**src/rtl/mem_access_stage_pkg.sv**
```systemverilog
// mem_access_stage_pkg: rv32i types shared by the MEM stage, its bus interface and the lane aligner.
package mem_access_stage_pkg;
    typedef logic [31:0] rv32i_word;
    typedef logic [3:0]  rv32i_mem_wmask;

    typedef struct packed {
        logic [6:0] opcode;
        logic [2:0] funct3;
        logic       mem_read;
        logic       mem_write;
        logic       load_regfile;
        logic [4:0] rd;
    } rv32i_control_word;

    typedef enum bit {MEM_IDLE, MEM_ACCESS} mem_stage_state_t;

    typedef struct packed {
        logic              valid;
        rv32i_control_word ctrl;
        rv32i_word         alu_out;
        rv32i_word         mdr;
        rv32i_mem_wmask    rmask;
        rv32i_mem_wmask    wmask;
        rv32i_word         mem_addr;
        rv32i_word         mem_wdata;
        logic              trap;
    } mem_wb_t;

    localparam logic [2:0] F3_B  = 3'b000;
    localparam logic [2:0] F3_H  = 3'b001;
    localparam logic [2:0] F3_W  = 3'b010;
    localparam logic [2:0] F3_BU = 3'b100;
    localparam logic [2:0] F3_HU = 3'b101;

    function automatic logic f3_legal(input logic [2:0] f3, input logic is_load);
        return is_load ? (f3 inside {F3_B, F3_H, F3_W, F3_BU, F3_HU}) : (f3 <= F3_W);
    endfunction
endpackage

```
**src/rtl/mem_access_stage_if.sv**
```systemverilog
// mem_access_stage_if: data-memory request/response bus between the MEM stage and data memory.
interface mem_access_stage_if;
    import mem_access_stage_pkg::*;
    rv32i_word      dmem_address;
    logic           dmem_read;
    logic           dmem_write;
    rv32i_mem_wmask dmem_wmask;
    rv32i_word      dmem_wdata;
    rv32i_word      dmem_rdata;
    logic           dmem_resp;
    modport master (output dmem_address, dmem_read, dmem_write, dmem_wmask, dmem_wdata,
                    input  dmem_rdata, dmem_resp);
    modport slave  (input  dmem_address, dmem_read, dmem_write, dmem_wmask, dmem_wdata,
                    output dmem_rdata, dmem_resp);
endinterface

```
**src/rtl/mem_access_stage_load_store_align.sv**
```systemverilog
// load_store_align: byte-lane masks, store data shift, load data extraction and misalignment detection.
module load_store_align
    import mem_access_stage_pkg::*;
(
    input  logic [2:0]     funct3_i,
    input  logic           is_load_i,
    input  logic [1:0]     off_i,
    input  rv32i_word      rs2_i,
    input  rv32i_word      rdata_i,
    output rv32i_mem_wmask mask_o,
    output rv32i_word      wdata_o,
    output rv32i_word      mdr_o,
    output logic           misalign_o
);
    rv32i_mem_wmask base;
    rv32i_word      shifted;

    // Size decode from funct3[1:0]; illegal encodings are folded into misalign so they trap the same way.
    always_comb begin
        misalign_o = !f3_legal(funct3_i, is_load_i) ||
                     (funct3_i[1:0] == 2'b01 ? off_i[0] : funct3_i[1:0] == 2'b10 ? |off_i : 1'b0);
        base       = funct3_i[1:0] == 2'b00 ? 4'b0001 : funct3_i[1:0] == 2'b01 ? 4'b0011 : 4'b1111;
        mask_o     = misalign_o ? 4'b0000 : base << off_i;
        wdata_o    = rs2_i << {off_i, 3'b000};
        shifted    = rdata_i >> {off_i, 3'b000};
        mdr_o      = funct3_i == F3_B  ? {{24{shifted[7]}}, shifted[7:0]} :
                     funct3_i == F3_BU ? {24'b0, shifted[7:0]} :
                     funct3_i == F3_H  ? {{16{shifted[15]}}, shifted[15:0]} :
                     funct3_i == F3_HU ? {16'b0, shifted[15:0]} : shifted;
    end
endmodule

```
**src/rtl/mem_access_stage.sv**
```systemverilog
// mem_access_stage: rv32i MEM stage; issues data-memory accesses, stalls until response, owns MEM/WB.
module mem_access_stage
    import mem_access_stage_pkg::*;
(
    input  logic               clk,
    input  logic               rst,
    input  logic               in_valid,
    input  rv32i_control_word  in_ctrl,
    input  rv32i_word          in_alu_out,
    input  rv32i_word          in_rs2,
    output logic               stall_out,
    mem_access_stage_if.master dmem,
    output logic               wb_valid,
    output rv32i_control_word  wb_ctrl,
    output rv32i_word          wb_alu_out,
    output rv32i_word          wb_mdr,
    output rv32i_mem_wmask     wb_rmask,
    output rv32i_mem_wmask     wb_wmask,
    output rv32i_word          wb_mem_addr,
    output rv32i_word          wb_mem_wdata,
    output logic               wb_trap
);
    mem_stage_state_t state_q, state_d;
    mem_wb_t          wb_q, wb_d, pend_q, pend_d;
    rv32i_word        req_addr_q, req_addr_d, req_wdata_q, req_wdata_d;
    rv32i_mem_wmask   req_wmask_q, req_wmask_d;
    logic             req_read_q, req_read_d, req_write_q, req_write_d;
    logic             busy, mem_ins, memop;
    rv32i_mem_wmask   al_mask;
    rv32i_word        al_wdata, al_mdr;
    logic             al_mis;

    assign busy = state_q == MEM_ACCESS;

    // While waiting on memory the aligner formats the captured instruction, otherwise the incoming one.
    load_store_align u_align (
        .funct3_i   (busy ? pend_q.ctrl.funct3 : in_ctrl.funct3),
        .is_load_i  (busy ? pend_q.ctrl.mem_read : in_ctrl.mem_read),
        .off_i      (busy ? pend_q.mem_addr[1:0] : in_alu_out[1:0]),
        .rs2_i      (in_rs2),
        .rdata_i    (dmem.dmem_rdata),
        .mask_o     (al_mask),
        .wdata_o    (al_wdata),
        .mdr_o      (al_mdr),
        .misalign_o (al_mis)
    );

    assign dmem.dmem_address = req_addr_q;
    assign dmem.dmem_read    = req_read_q;
    assign dmem.dmem_write   = req_write_q;
    assign dmem.dmem_wmask   = req_wmask_q;
    assign dmem.dmem_wdata   = req_wdata_q;
    assign wb_valid          = wb_q.valid;
    assign wb_ctrl           = wb_q.ctrl;
    assign wb_alu_out        = wb_q.alu_out;
    assign wb_mdr            = wb_q.mdr;
    assign wb_rmask          = wb_q.rmask;
    assign wb_wmask          = wb_q.wmask;
    assign wb_mem_addr       = wb_q.mem_addr;
    assign wb_mem_wdata      = wb_q.mem_wdata;
    assign wb_trap           = wb_q.trap;

    // Next state: launch legal accesses from IDLE, retire them into MEM/WB on the response pulse.
    always_comb begin
        state_d     = state_q;
        wb_d        = wb_q;
        wb_d.valid  = 1'b0;
        pend_d      = pend_q;
        req_addr_d  = req_addr_q;
        req_wdata_d = req_wdata_q;
        req_wmask_d = req_wmask_q;
        req_read_d  = req_read_q;
        req_write_d = req_write_q;
        stall_out   = 1'b0;
        mem_ins     = in_valid & (in_ctrl.mem_read | in_ctrl.mem_write);
        memop       = mem_ins & ~al_mis;
        if (!busy) begin
            stall_out = memop;
            if (memop) begin
                state_d     = MEM_ACCESS;
                req_addr_d  = {in_alu_out[31:2], 2'b00};
                req_wdata_d = in_ctrl.mem_write ? al_wdata : '0;
                req_wmask_d = in_ctrl.mem_write ? al_mask : '0;
                req_read_d  = in_ctrl.mem_read;
                req_write_d = in_ctrl.mem_write;
                pend_d      = '{valid: 1'b1, ctrl: in_ctrl, alu_out: in_alu_out, mdr: '0,
                                rmask: in_ctrl.mem_read ? al_mask : '0,
                                wmask: in_ctrl.mem_write ? al_mask : '0,
                                mem_addr: in_alu_out,
                                mem_wdata: in_ctrl.mem_write ? al_wdata : '0, trap: 1'b0};
            end else if (in_valid) begin
                wb_d = '{valid: 1'b1, ctrl: in_ctrl, alu_out: in_alu_out, mdr: '0, rmask: '0, wmask: '0,
                         mem_addr: mem_ins ? in_alu_out : '0, mem_wdata: '0, trap: mem_ins};
            end
        end else begin
            stall_out = ~dmem.dmem_resp;
            if (dmem.dmem_resp) begin
                state_d     = MEM_IDLE;
                wb_d        = pend_q;
                wb_d.mdr    = req_read_q ? al_mdr : '0;
                req_addr_d  = '0;
                req_wdata_d = '0;
                req_wmask_d = '0;
                req_read_d  = 1'b0;
                req_write_d = 1'b0;
            end
        end
    end

    // State, request and MEM/WB registers; reset drops any in-flight request immediately.
    always_ff @(posedge clk or posedge rst) begin
        if (rst) begin
            state_q     <= MEM_IDLE;
            wb_q        <= '0;
            pend_q      <= '0;
            req_addr_q  <= '0;
            req_wdata_q <= '0;
            req_wmask_q <= '0;
            req_read_q  <= 1'b0;
            req_write_q <= 1'b0;
        end else begin
            state_q     <= state_d;
            wb_q        <= wb_d;
            pend_q      <= pend_d;
            req_addr_q  <= req_addr_d;
            req_wdata_q <= req_wdata_d;
            req_wmask_q <= req_wmask_d;
            req_read_q  <= req_read_d;
            req_write_q <= req_write_d;
        end
    end
endmodule
```
**src/flat_wrapper.sv**
```systemverilog
// flat-port wrapper written by rule: the top's interface ports become plain ports
module mem_access_stage_flat import mem_access_stage_pkg::*;
  (clk, rst, in_valid, in_ctrl, in_alu_out, in_rs2, stall_out, wb_valid, wb_ctrl, wb_alu_out, wb_mdr, wb_rmask, wb_wmask, wb_mem_addr, wb_mem_wdata, wb_trap, dmem_dmem_address, dmem_dmem_read, dmem_dmem_write, dmem_dmem_wmask, dmem_dmem_wdata, dmem_dmem_rdata, dmem_dmem_resp);
  mem_access_stage_if dmem_i ();
  input  logic clk;
  input  logic rst;
  input  logic in_valid;
  input  rv32i_control_word in_ctrl;
  input  rv32i_word in_alu_out;
  input  rv32i_word in_rs2;
  output logic stall_out;
  output logic wb_valid;
  output rv32i_control_word wb_ctrl;
  output rv32i_word wb_alu_out;
  output rv32i_word wb_mdr;
  output rv32i_mem_wmask wb_rmask;
  output rv32i_mem_wmask wb_wmask;
  output rv32i_word wb_mem_addr;
  output rv32i_word wb_mem_wdata;
  output logic wb_trap;
  output wire logic [$bits(dmem_i.dmem_address)-1:0] dmem_dmem_address;
  output wire logic [$bits(dmem_i.dmem_read)-1:0] dmem_dmem_read;
  output wire logic [$bits(dmem_i.dmem_write)-1:0] dmem_dmem_write;
  output wire logic [$bits(dmem_i.dmem_wmask)-1:0] dmem_dmem_wmask;
  output wire logic [$bits(dmem_i.dmem_wdata)-1:0] dmem_dmem_wdata;
  input wire logic [$bits(dmem_i.dmem_rdata)-1:0] dmem_dmem_rdata;
  input wire logic [$bits(dmem_i.dmem_resp)-1:0] dmem_dmem_resp;
  assign dmem_dmem_address = dmem_i.dmem_address;
  assign dmem_dmem_read = dmem_i.dmem_read;
  assign dmem_dmem_write = dmem_i.dmem_write;
  assign dmem_dmem_wmask = dmem_i.dmem_wmask;
  assign dmem_dmem_wdata = dmem_i.dmem_wdata;
  assign dmem_i.dmem_rdata = dmem_dmem_rdata;
  assign dmem_i.dmem_resp = dmem_dmem_resp;
  mem_access_stage u_core (.clk(clk), .rst(rst), .in_valid(in_valid), .in_ctrl(in_ctrl), .in_alu_out(in_alu_out), .in_rs2(in_rs2), .stall_out(stall_out), .dmem(dmem_i), .wb_valid(wb_valid), .wb_ctrl(wb_ctrl), .wb_alu_out(wb_alu_out), .wb_mdr(wb_mdr), .wb_rmask(wb_rmask), .wb_wmask(wb_wmask), .wb_mem_addr(wb_mem_addr), .wb_mem_wdata(wb_mem_wdata), .wb_trap(wb_trap));
endmodule
```
**config.mk**
```make
export PLATFORM = ihp-sg13g2
export DESIGN_NAME = mem_access_stage_flat
export DESIGN_NICKNAME = d
export VERILOG_FILES = /design/src/rtl/mem_access_stage_pkg.sv /design/src/rtl/mem_access_stage_if.sv /design/src/rtl/mem_access_stage_load_store_align.sv /design/src/rtl/mem_access_stage.sv /design/src/flat_wrapper.sv
export SDC_FILE = /design/constraint.sdc
export NUM_CORES = 1
export LEC_CHECK = 0
export CORE_ASPECT_RATIO = 1.4
export CORE_MARGIN = 20
export CORE_UTILIZATION = 61
export DETAILED_ROUTE_END_ITERATION = 8
export DONT_BUFFER_PORTS = 1
export MAX_ROUTING_LAYER = Metal4
export PLACE_DENSITY = 0.84
export SLEW_MARGIN = 20
export SYNTH_ARGS = -nofsm -noshare
export SYNTH_HDL_FRONTEND = slang
export SYNTH_SLANG_ARGS = --single-unit
export TNS_END_PERCENT = 10
```
**constraint.sdc**
```tcl
create_clock -name clk -period 8.2 [get_ports clk]
set_input_delay 1.23 -clock clk [delete_from_list [all_inputs] [get_ports clk]]
set_output_delay 1.23 -clock clk [all_outputs]
set_load 0.05 [all_outputs]
```
==> reports/metrics.cfg, run 1 <==
[run_status]
outcome = completed

[setup_path]
worst-path-max-fanout = 8
r2r-start = u_core.busy$_DFF_PP0_
crit_start = in_ctrl[9]
path_class = in2out
arrival_ns = 2.37
setup.worst_path.start_class = input port
ff2ff_path_depth = 15
crit_required_ns = 6.97
rr_endpoint = u_core.dmem.dmem_address[25]$_DFFE_PP0P_
endpoint = stall_out
rrSetupSlack_ns = 5.27
endpoint_kind = output pin

[cells_and_area]
antenna_cells = 0
final_cell_area_um2 = 27400
nFillCells = 1656
seqCellArea_um2 = 15500
multi_input_area_um2 = 8110
drive_above_1_share = 0.0400
syn2layout_area_growth_pct = 9.82
fin_util = 0.685
nNetsFinal = 1544

[route]
firstDrtPassIters = 7
wl_per_cell_um = 39.9
vias = 10800
drtIter0Drc = 787
drt-total-wl_um = 56800
viasPerCell = 7.56
antenna_left = 0
drc = 0

[worst_hold_path]
hold_path.class = reg2reg

[cts]
htree_levels = 3
cts_setup_buffers = 0
cts_buffer_depth = 3
clk_latency_ns = 0.30
cts_buffers = 49
holdBufCountCts = 0
clkTransAtPathRegs_ns = 0.03
ctsRootBufferMaster = buf_8
cts_resized = 0
cts_num_sinks = 316
cts_tree = done

[synthesis]
synth_commonest_cells = dfrbpq_1, o21ai_1, nand2_1
synth_area_leaders = dfrbpq_1, o21ai_1, nand2_1
synth_top_area_cell = dfrbpq_1
yosys.area.top_type_share = 0.621
ys.flop_type = dfrbpq_1
synthCells = 1304
yosysMostFrequentCell = dfrbpq_1
ys_warn_count = 1
avgSynthCellArea_um2 = 19.1
syn-cell-area_um2 = 24900
synth-seq-cells = 316
synth_sequential_area_ratio = 0.621
synth.distinct_cells = 31

[timing]
fin_setup_tns_ns = 0
hold_viol = 0
skew_ns = 0.0131
drv_fanout = 0
rsz0062_at_grt = false
worst_pin_slew_ns = 0.680
clock.fmax_ghz = 0.278
period_share = 0.439
fin_crit_ns = 3.60
setup_violations = 0
slew_headroom = 0.729
whs_ns = 0.285
drv_slew = 0

[pwr]
power_density_nw_per_um2 = 204
static-leakage-power_nw = 996
ir_drop_mv = 2.18

[job]
cap_violations = 0

[placement]
hpwlAfterDp_um = 45200
portBuffers = 0
postPlaceCellArea_um2 = 25300
gp_congestion = 0.765

[global_routing]
grt_pass1_wl_um = 84000
grt_usage = 0.173
grt_pass1_vias = 10400
antenna_found_initial = 0
grt_max_degree = 9
grt_overflow = 0

[die]
die_w_um = 211
tap_cells = 0
io_pins = 345
die_area_um2 = 58900
start_util = 0.624
die_y_um = 279
core-area_um2 = 39900
rows = 62

-- worst min-delay path by stage --
stage          cells past startpoint                      startpoint                                  end
2_1_floorplan                      1  u_core.pend_q[155]$_DFFE_PP0P_       u_core.pend_q[155]$_DFFE_PP0P_
3_3_place_gp                       2  u_core.pend_q[154]$_DFFE_PP0P_       u_core.pend_q[154]$_DFFE_PP0P_
3_5_place_dp                       2  u_core.pend_q[153]$_DFFE_PP0P_       u_core.pend_q[153]$_DFFE_PP0P_
4_1_cts                            2  u_core.pend_q[153]$_DFFE_PP0P_       u_core.pend_q[153]$_DFFE_PP0P_
5_1_grt                            2   u_core.pend_q[23]$_DFFE_PP0P_  u_core.wb_mem_wdata[22]$_DFFE_PP0P_
6_report                           2  u_core.pend_q[152]$_DFFE_PP0P_       u_core.pend_q[152]$_DFFE_PP0P_
-- power breakdown --
group | switching (mW) | total [mW] | internal (mW)
sequential | 0.870 | 3.71 | 2.84
combinational | 0.395 | 0.661 | 0.265
clock | 0.424 | 1.21 | 0.788
total | 1.69 | 5.58 | 3.89
-- worst max-delay path: stages --
cell and delay, ns:
nor2b_1 0.10, nor3_2 0.27, a22oi_1 0.28, or2_1 0.21, o21ai_1 0.27
-- stage by stage --
stage	std cells	worst slack (ns)	power, mW
floorplan	1305	1.44	4.11
global placement	1375	4.71	4.32
detailed placement	1375	4.62	4.37
CTS	1425	4.62	5.58
global route	1425	4.53	5.75
finish	1425	4.60	5.58
-- layer usage --
layer   track usage  wire, um  vias to the layer above  share of wire
Metal1            -         -                     5060              -
Metal2        0.322     28900                     5214           0.51
Metal3        0.188     24900                      493           0.44
Metal4      0.00477      2950                        0          0.052
Metal5            -         0                        -              0
-- state kept, by name, indices dropped and copies added (netlist names) --
signal and cells:
u_core.busy 1, u_core.dmem.dmem_write 1, u_core.wb_ctrl 18, u_core.wb_mem_wdata 32, u_core.wb_trap 1, u_core.dmem.dmem_read 1, u_core.wb_wmask 4, u_core.wb_valid 1
u_core.wb_mem_addr 32, u_core.dmem.dmem_address 30, u_core.dmem.dmem_wmask 4, u_core.wb_alu_out 32, u_core.wb_rmask 4, u_core.wb_mdr 32, u_core.pend_q 91, u_core.dmem.dmem_wdata 32
-- cells by family (layout without fill, tap and decap cells) --
group | after synthesis | in the layout | synth area share
AO/OA/AOI/OAI | 448 | 448 | 0.184
buffers and inverters | 189 | 309 | 0.0533
flip-flops | 316 | 316 | 0.621
multiplexers | 68 | 68 | 0.0503
other | 1 | 2 | 0.000291
AND/OR/NAND/NOR | 282 | 282 | 0.0909
-- cells in the final DEF (no fill, tap or decap), types with 25 or more instances in the layout --
master | synthesis | layout
a21o_1 | 81 | 81
a21oi_1 | 62 | 62
a22oi_1 | 102 | 102
buf_1 | 74 | 176
buf_16 | 0 | 40
dfrbpq_1 | 316 | 316
inv_1 | 82 | 82
mux2_1 | 67 | 67
nand2_1 | 170 | 170
nand3_1 | 35 | 35
nor2_1 | 25 | 25
o21ai_1 | 194 | 194
-- final cells by class --
cell class,instances,share of cell area
Inverter,83,0.0166
Clock buffer,49,0.0740
Tie cell,2,0.000530
Clock inverter,1,0.000398
Multi-Input combinational cell,798,0.296
Timing Repair Buffer,176,0.0467
Sequential cell,316,0.566
Note: power is estimated with default switching activity, not from simulation.
==> run 2: changes to the inputs <==
--- a/config.mk
+++ b/config.mk
@@ -7,11 +7,11 @@
 export LEC_CHECK = 0
 export CORE_ASPECT_RATIO = 1.4
 export CORE_MARGIN = 20
-export CORE_UTILIZATION = 61
+export CORE_UTILIZATION = 55
 export DETAILED_ROUTE_END_ITERATION = 8
 export DONT_BUFFER_PORTS = 1
 export MAX_ROUTING_LAYER = Metal4
-export PLACE_DENSITY = 0.84
+export PLACE_DENSITY = 0.8
 export SLEW_MARGIN = 20
 export SYNTH_ARGS = -nofsm -noshare
 export SYNTH_HDL_FRONTEND = slang
==> constraint.sdc (replaced) <==
create_clock -name clk -period 3 [get_ports clk]
set_input_delay 0.45 -clock clk [delete_from_list [all_inputs] [get_ports clk]]
set_output_delay 0.45 -clock clk [all_outputs]
set_load 0.05 [all_outputs]
==> reports/metrics.cfg, run 2 (same netlist as run 1, synthesis figures left out) <==
[setup_path]
cp_top_family = compound AO/OA/AOI/OAI gates  ; was simple AND/OR/NAND/NOR gates
path_buf_inv = 1  ; was 0
setup.worst_path.start_class = flop  ; was input port
crit_slowest_cell = a22oi_1  ; unchanged
cp_slowest_stage_delay_ns = 0.29  ; was 0.28 ns
crit_chain = buf_1 > mux2_1 > nor3_2 > a22oi_1 > or2_1 > o21ai_1  ; was nor2b_1 > nor3_2 > a22oi_1 > or2_1 > o21ai_1
crit_required_ns = 2.55  ; was 6.97 ns
arrival_ns = 1.92  ; was 2.37 ns
path_class = reg2out  ; was in2out
endpoint_kind = output pin  ; unchanged
worst-path-max-fanout = 8  ; unchanged

[timing]
drv_slew = 0  ; unchanged
drv_fanout = 0  ; unchanged
skew_ns = 0.00724  ; was 0.0131 ns
fin_crit_ns = 2.37
whs_ns = 0.255  ; was 0.285 ns
rsz0062_at_grt = false  ; unchanged
worst_pin_slew_ns = 0.667  ; was 0.680 ns
setup_violations = 0  ; unchanged
clock.fmax_ghz = 0.423
slew_headroom = 0.734  ; was 0.729
period_share = 0.789
hold_viol = 0  ; unchanged
fin_setup_tns_ns = 0  ; unchanged

[die]
rows = 65  ; was 62
core-area_um2 = 44100  ; was 39900 um^2
die_y_um = 292  ; was 279 um
die_w_um = 220  ; was 211 um
start_util = 0.565  ; was 0.624
io_pins = 345  ; unchanged
die_area_um2 = 64200  ; was 58900 um^2
tap_cells = 0  ; unchanged

[cts]
cts_num_sinks = 316  ; unchanged
cts_resized = 0  ; unchanged
ctsRootBufferMaster = buf_8  ; unchanged
holdBufCountCts = 0  ; unchanged
clk_latency_ns = 0.30  ; about the same
htree_levels = 3  ; unchanged
cts_buffers = 49  ; unchanged
cts_tree = done  ; unchanged
cts_buffer_depth = 3  ; unchanged
clkTransAtPathRegs_ns = 0.03  ; about the same
cts_setup_buffers = 0  ; unchanged

[global_routing]
grt_pass1_vias = 10400  ; about the same
grt_overflow = 0  ; unchanged
grt_max_degree = 9  ; unchanged
grt_usage = 0.157  ; was 0.173
grt_pass1_wl_um = 82200  ; was 84000 um
antenna_found_initial = 0  ; unchanged

[cells_and_area]
top_register = u_core.pend_q  ; unchanged
multi_input_area_um2 = 8110  ; unchanged
most-common-layout-cells = dfrbpq_1, o21ai_1, nand2_1, buf_1, a22oi_1  ; was dfrbpq_1, o21ai_1, buf_1, nand2_1, a22oi_1
syn2layout_area_growth_pct = 10.1  ; was 9.82%
seqCellArea_um2 = 15500  ; unchanged
antenna_cells = 0  ; unchanged
nNetsFinal = 1547  ; was 1544
final_common_cell = dfrbpq_1  ; unchanged
largest_reg_flops = 91  ; unchanged
nFillCells = 2077  ; was 1656
drive_above_1_share = 0.0469  ; was 0.0400

[route]
vias = 10500  ; was 10800
viasPerCell = 7.34  ; was 7.56
wl_metal3_um = 25600  ; was 24900 um
wl_per_cell_um = 39.7  ; was 39.9 um
drtIter0Drc = 699  ; was 787
drc = 0  ; unchanged
drt-total-wl_um = 56600  ; was 56800 um
metal2_length_um = 28600  ; was 28900 um
top_layer = Metal4  ; unchanged
antenna_left = 0  ; unchanged
wl_metal4_um = 2380  ; was 2950 um
firstDrtPassIters = 5  ; was 7

[worst_hold_path]
hold_path.class = in2reg  ; was reg2reg

[pwr]
power_density_nw_per_um2 = 555  ; was 204 nW/um^2
static-leakage-power_nw = 1230  ; was 996 nW
ir_drop_mv = 6.09  ; was 2.18 mV

[job]
cap_violations = 0  ; unchanged

[placement]
hpwlAfterDp_um = 45500  ; was 45200 um
gp_congestion = 0.751  ; was 0.765
portBuffers = 0  ; unchanged

[run_status]
outcome = completed  ; unchanged

## run 2: changes by cell type in the layout (fill, tap and decap cells not counted), sizes merged
cell,delta
buf,+3
## run 2: area by class of cell
type / count / area share
repair buffers: 179 / 0.0487
clock buffers: 49 / 0.0739
flip-flops and latches: 316 / 0.564
inverters: 83 / 0.0167
multi-input cells: 798 / 0.296
tie cells: 2 / 0.000529
clock inverters: 1 / 0.000397
## run 2: stage by stage
| stage | power [mW] | worst slack (ns) | util | cells | cell area (um^2) |
|---|---|---|---|---|---|
| after detailed placement | 12.0 | 0.755 | 0.576 | 1378 | 25400 |
| final | 15.2 | 0.634 | 0.622 | 1428 | 27400 |
| after CTS | 15.3 | 0.610 | 0.622 | 1428 | 27400 |
| after global routing | 15.7 | 0.461 | 0.622 | 1428 | 27400 |
| after global placement | 11.8 | 0.817 | 0.576 | 1378 | 25400 |
| after floorplan | 11.1 | 0.916 | - | 1305 | 24900 |
## run 2: worst paths after layout
path                       cells past startpoint                      startpoint                                        to  slack [ns]
setup reg to reg                              10           u_core.busy$_DFF_PP0_            u_core.pend_q[122]$_DFFE_PP0P_        0.83
min in group asynchronous                      2                             rst            u_core.pend_q[155]$_DFFE_PP0P_        0.46
max in group asynchronous                      5                             rst  u_core.dmem.dmem_address[21]$_DFFE_PP0P_        1.69
hold reg to reg                                1  u_core.pend_q[155]$_DFFE_PP0P_            u_core.pend_q[155]$_DFFE_PP0P_        0.28
hold / removal                                 2                   in_alu_out[1]            u_core.pend_q[106]$_DFFE_PP0P_        0.25
setup / recovery                               6           u_core.busy$_DFF_PP0_                                 stall_out        0.63
## run 2: per-layer routing
| layer | GRT usage | up-vias |
|---|---|---|
| Metal5 | - | - |
| Metal4 | 0.00515 | 0 |
| Metal3 | 0.177 | 326 |
| Metal2 | 0.282 | 5115 |
| Metal1 | - | 5045 |
## run 2: power breakdown
group	internal (mW)	switching (mW)
sequential	7.76	2.37
combinational	0.736	1.06
clock	2.15	1.16
total	10.6	4.58
==> run 3: changes to the inputs <==
==> constraint.sdc (replaced) <==
create_clock -name clk -period 2 [get_ports clk]
set_input_delay 0.3 -clock clk [delete_from_list [all_inputs] [get_ports clk]]
set_output_delay 0.3 -clock clk [all_outputs]
set_load 0.05 [all_outputs]
==> reports/metrics.cfg, run 3 (same netlist as run 1, synthesis figures left out) <==
[run_status]
outcome = completed  ; unchanged

[placement]
portBuffers = 0  ; unchanged
gp_congestion = 0.750  ; was 0.751
place_inst = 1407  ; was 1378
postPlaceCellArea_um2 = 25700  ; was 25400 um^2
hpwlAfterDp_um = 46600  ; was 45500 um

[timing]
rsz0062_at_grt = true  ; was false
slew_headroom = 0.738  ; was 0.734
setup_violations = 0  ; unchanged
period_share = 0.953
skew_ns = 0.00936  ; was 0.00724 ns
hold_viol = 0  ; unchanged
clock.fmax_ghz = 0.525
fin_setup_tns_ns = 0  ; unchanged
drv_slew = 0  ; unchanged
fin_crit_ns = 1.91
drv_fanout = 0  ; unchanged
worst_pin_slew_ns = 0.658  ; was 0.667 ns

[setup_path]
crit_required_ns = 1.70  ; was 2.55 ns
arrival_ns = 1.61  ; was 1.92 ns
worst-path-max-fanout = 7  ; was 8
endpoint_kind = output pin  ; unchanged
setup.worst_path.start_class = flop  ; unchanged
path_class = reg2out  ; unchanged

[die]
die_w_um = 220  ; unchanged
rows = 65  ; unchanged
core-area_um2 = 44100  ; unchanged
tap_cells = 0  ; unchanged
start_util = 0.565  ; unchanged
die_area_um2 = 64200  ; unchanged
io_pins = 345  ; unchanged
die_y_um = 292  ; unchanged

[cells_and_area]
fin_util = 0.630  ; was 0.622
antenna_cells = 0  ; unchanged
nNetsFinal = 1577  ; was 1547
final_cell_area_um2 = 27800  ; was 27400 um^2
top_register = u_core.pend_q  ; unchanged
final_common_cell = dfrbpq_1  ; unchanged
syn2layout_area_growth_pct = 11.4  ; was 10.1%
most-common-layout-cells = dfrbpq_1, o21ai_1, buf_1, nand2_1, a22oi_1  ; was dfrbpq_1, o21ai_1, nand2_1, buf_1, a22oi_1
drive_above_1_share = 0.0631  ; was 0.0469
fin_cells = 1458  ; was 1428
largest_reg_flops = 91  ; unchanged

[route]
drc = 0  ; unchanged
viasPerCell = 7.32  ; was 7.34
antenna_left = 0  ; unchanged
drt-total-wl_um = 57800  ; was 56600 um
drtIter0Drc = 659  ; was 699
vias = 10700  ; was 10500
firstDrtPassIters = 4  ; was 5
wl_per_cell_um = 39.6  ; was 39.7 um

[worst_hold_path]
hold_path.class = in2reg  ; unchanged

[global_routing]
grt_overflow = 0  ; unchanged
grt_pass1_wl_um = 84100  ; was 82200 um
grt_usage = 0.159  ; was 0.157
antenna_found_initial = 0  ; unchanged
grt_max_degree = 9  ; unchanged
grt_pass1_vias = 10500  ; was 10400

[cts]
htree_levels = 3  ; unchanged
clkTransAtPathRegs_ns = 0.02  ; was 0.03 ns
cts_num_sinks = 316  ; unchanged
cts_buffers = 49  ; unchanged
cts_tree = done  ; unchanged
clk_latency_ns = 0.31  ; was 0.30 ns
ctsRootBufferMaster = buf_8  ; unchanged
cts_buffer_depth = 3  ; unchanged

[pwr]
static-leakage-power_nw = 1220  ; was 1230 nW
p_total_mw = 23.0  ; was 15.2 mW
switchingPower_mw = 6.95  ; was 4.58 mW
ir_drop_mv = 7.45  ; was 6.09 mV
seqPwrFrac = 0.662  ; was 0.665
p_clk_frac = 0.217  ; about the same
power_density_nw_per_um2 = 827  ; was 555 nW/um^2
power.internal_mw = 16.0  ; was 10.6 mW
switching_share = 0.302  ; was 0.301
comb_power_share = 0.122  ; was 0.118

[job]
cap_violations = 0  ; unchanged

-- run 3: power groups by stage --
stage               logic (mW)  registers, mW  clock network, mW
global placement          2.57           15.3                  0
detailed placement        2.72           15.3                  0
global route              3.08           15.4               5.21
finish                    2.79           15.2               4.98
floorplan                 2.07           14.6                  0
CTS                       2.75           15.3               5.00
-- run 3: per-layer routing --
layer / up-vias / track usage / wire length [um]
Metal5: - / - / 0
Metal4: 0 / 0.00295 / 2360
Metal3: 366 / 0.179 / 25800
Metal2: 5192 / 0.290 / 29700
Metal1: 5117 / - / -
-- run 3: cell type report --
cell class | count | area [um^2]
clock inverter | 1 | 10.9
clock buffer | 49 | 2030
fill | 2064 | 16300
sequential | 316 | 15500
tie | 2 | 14.5
timing repair buffer | 209 | 1670
multi-input combinational | 798 | 8110
inverter | 83 | 459
-- run 3: final timing paths --
check                                          startpoint                                  endpoint  slack [ns]  depth (start not counted)
setup / recovery                    u_core.busy$_DFF_PP0_                                 stall_out        0.09                          6
hold / removal                                 in_ctrl[9]            u_core.pend_q[146]$_DFFE_PP0P_        0.11                          2
setup reg to reg                    u_core.busy$_DFF_PP0_            u_core.pend_q[127]$_DFFE_PP0P_        0.15                         10
hold reg to reg            u_core.pend_q[155]$_DFFE_PP0P_            u_core.pend_q[155]$_DFFE_PP0P_        0.28                          1
max in group asynchronous                             rst  u_core.dmem.dmem_address[25]$_DFFE_PP0P_        1.11                          4
min in group asynchronous                             rst         u_core.wb_mem_addr[1]$_DFFE_PP0P_        0.25                          2
-- run 3: critical path, cell delays in order, from the launching register on --
cell and delay, ns:
dfrbpq_1 0.22, buf_2 0.14, inv_2 0.09, mux2_2 0.23
a22oi_1 0.15, or2_2 0.16, o21ai_1 0.31
-- run 3: repair_timing --
action	CTS	global route
setup endpoints to repair	1	72
setup buffers	1	0
hold buffers	0	0
gates cloned	0	0
pin swaps	1	1
gates resized for setup	1	4
-- run 3: per-stage QoR --
step           setup slack, ns  hold slack, ns
2_1_floorplan            0.116           0.263
3_3_place_gp             0.130           0.272
3_5_place_dp            0.0943           0.276
4_1_cts                0.00602          0.0939
5_1_grt                -0.0169          0.0892
6_report                0.0936           0.114
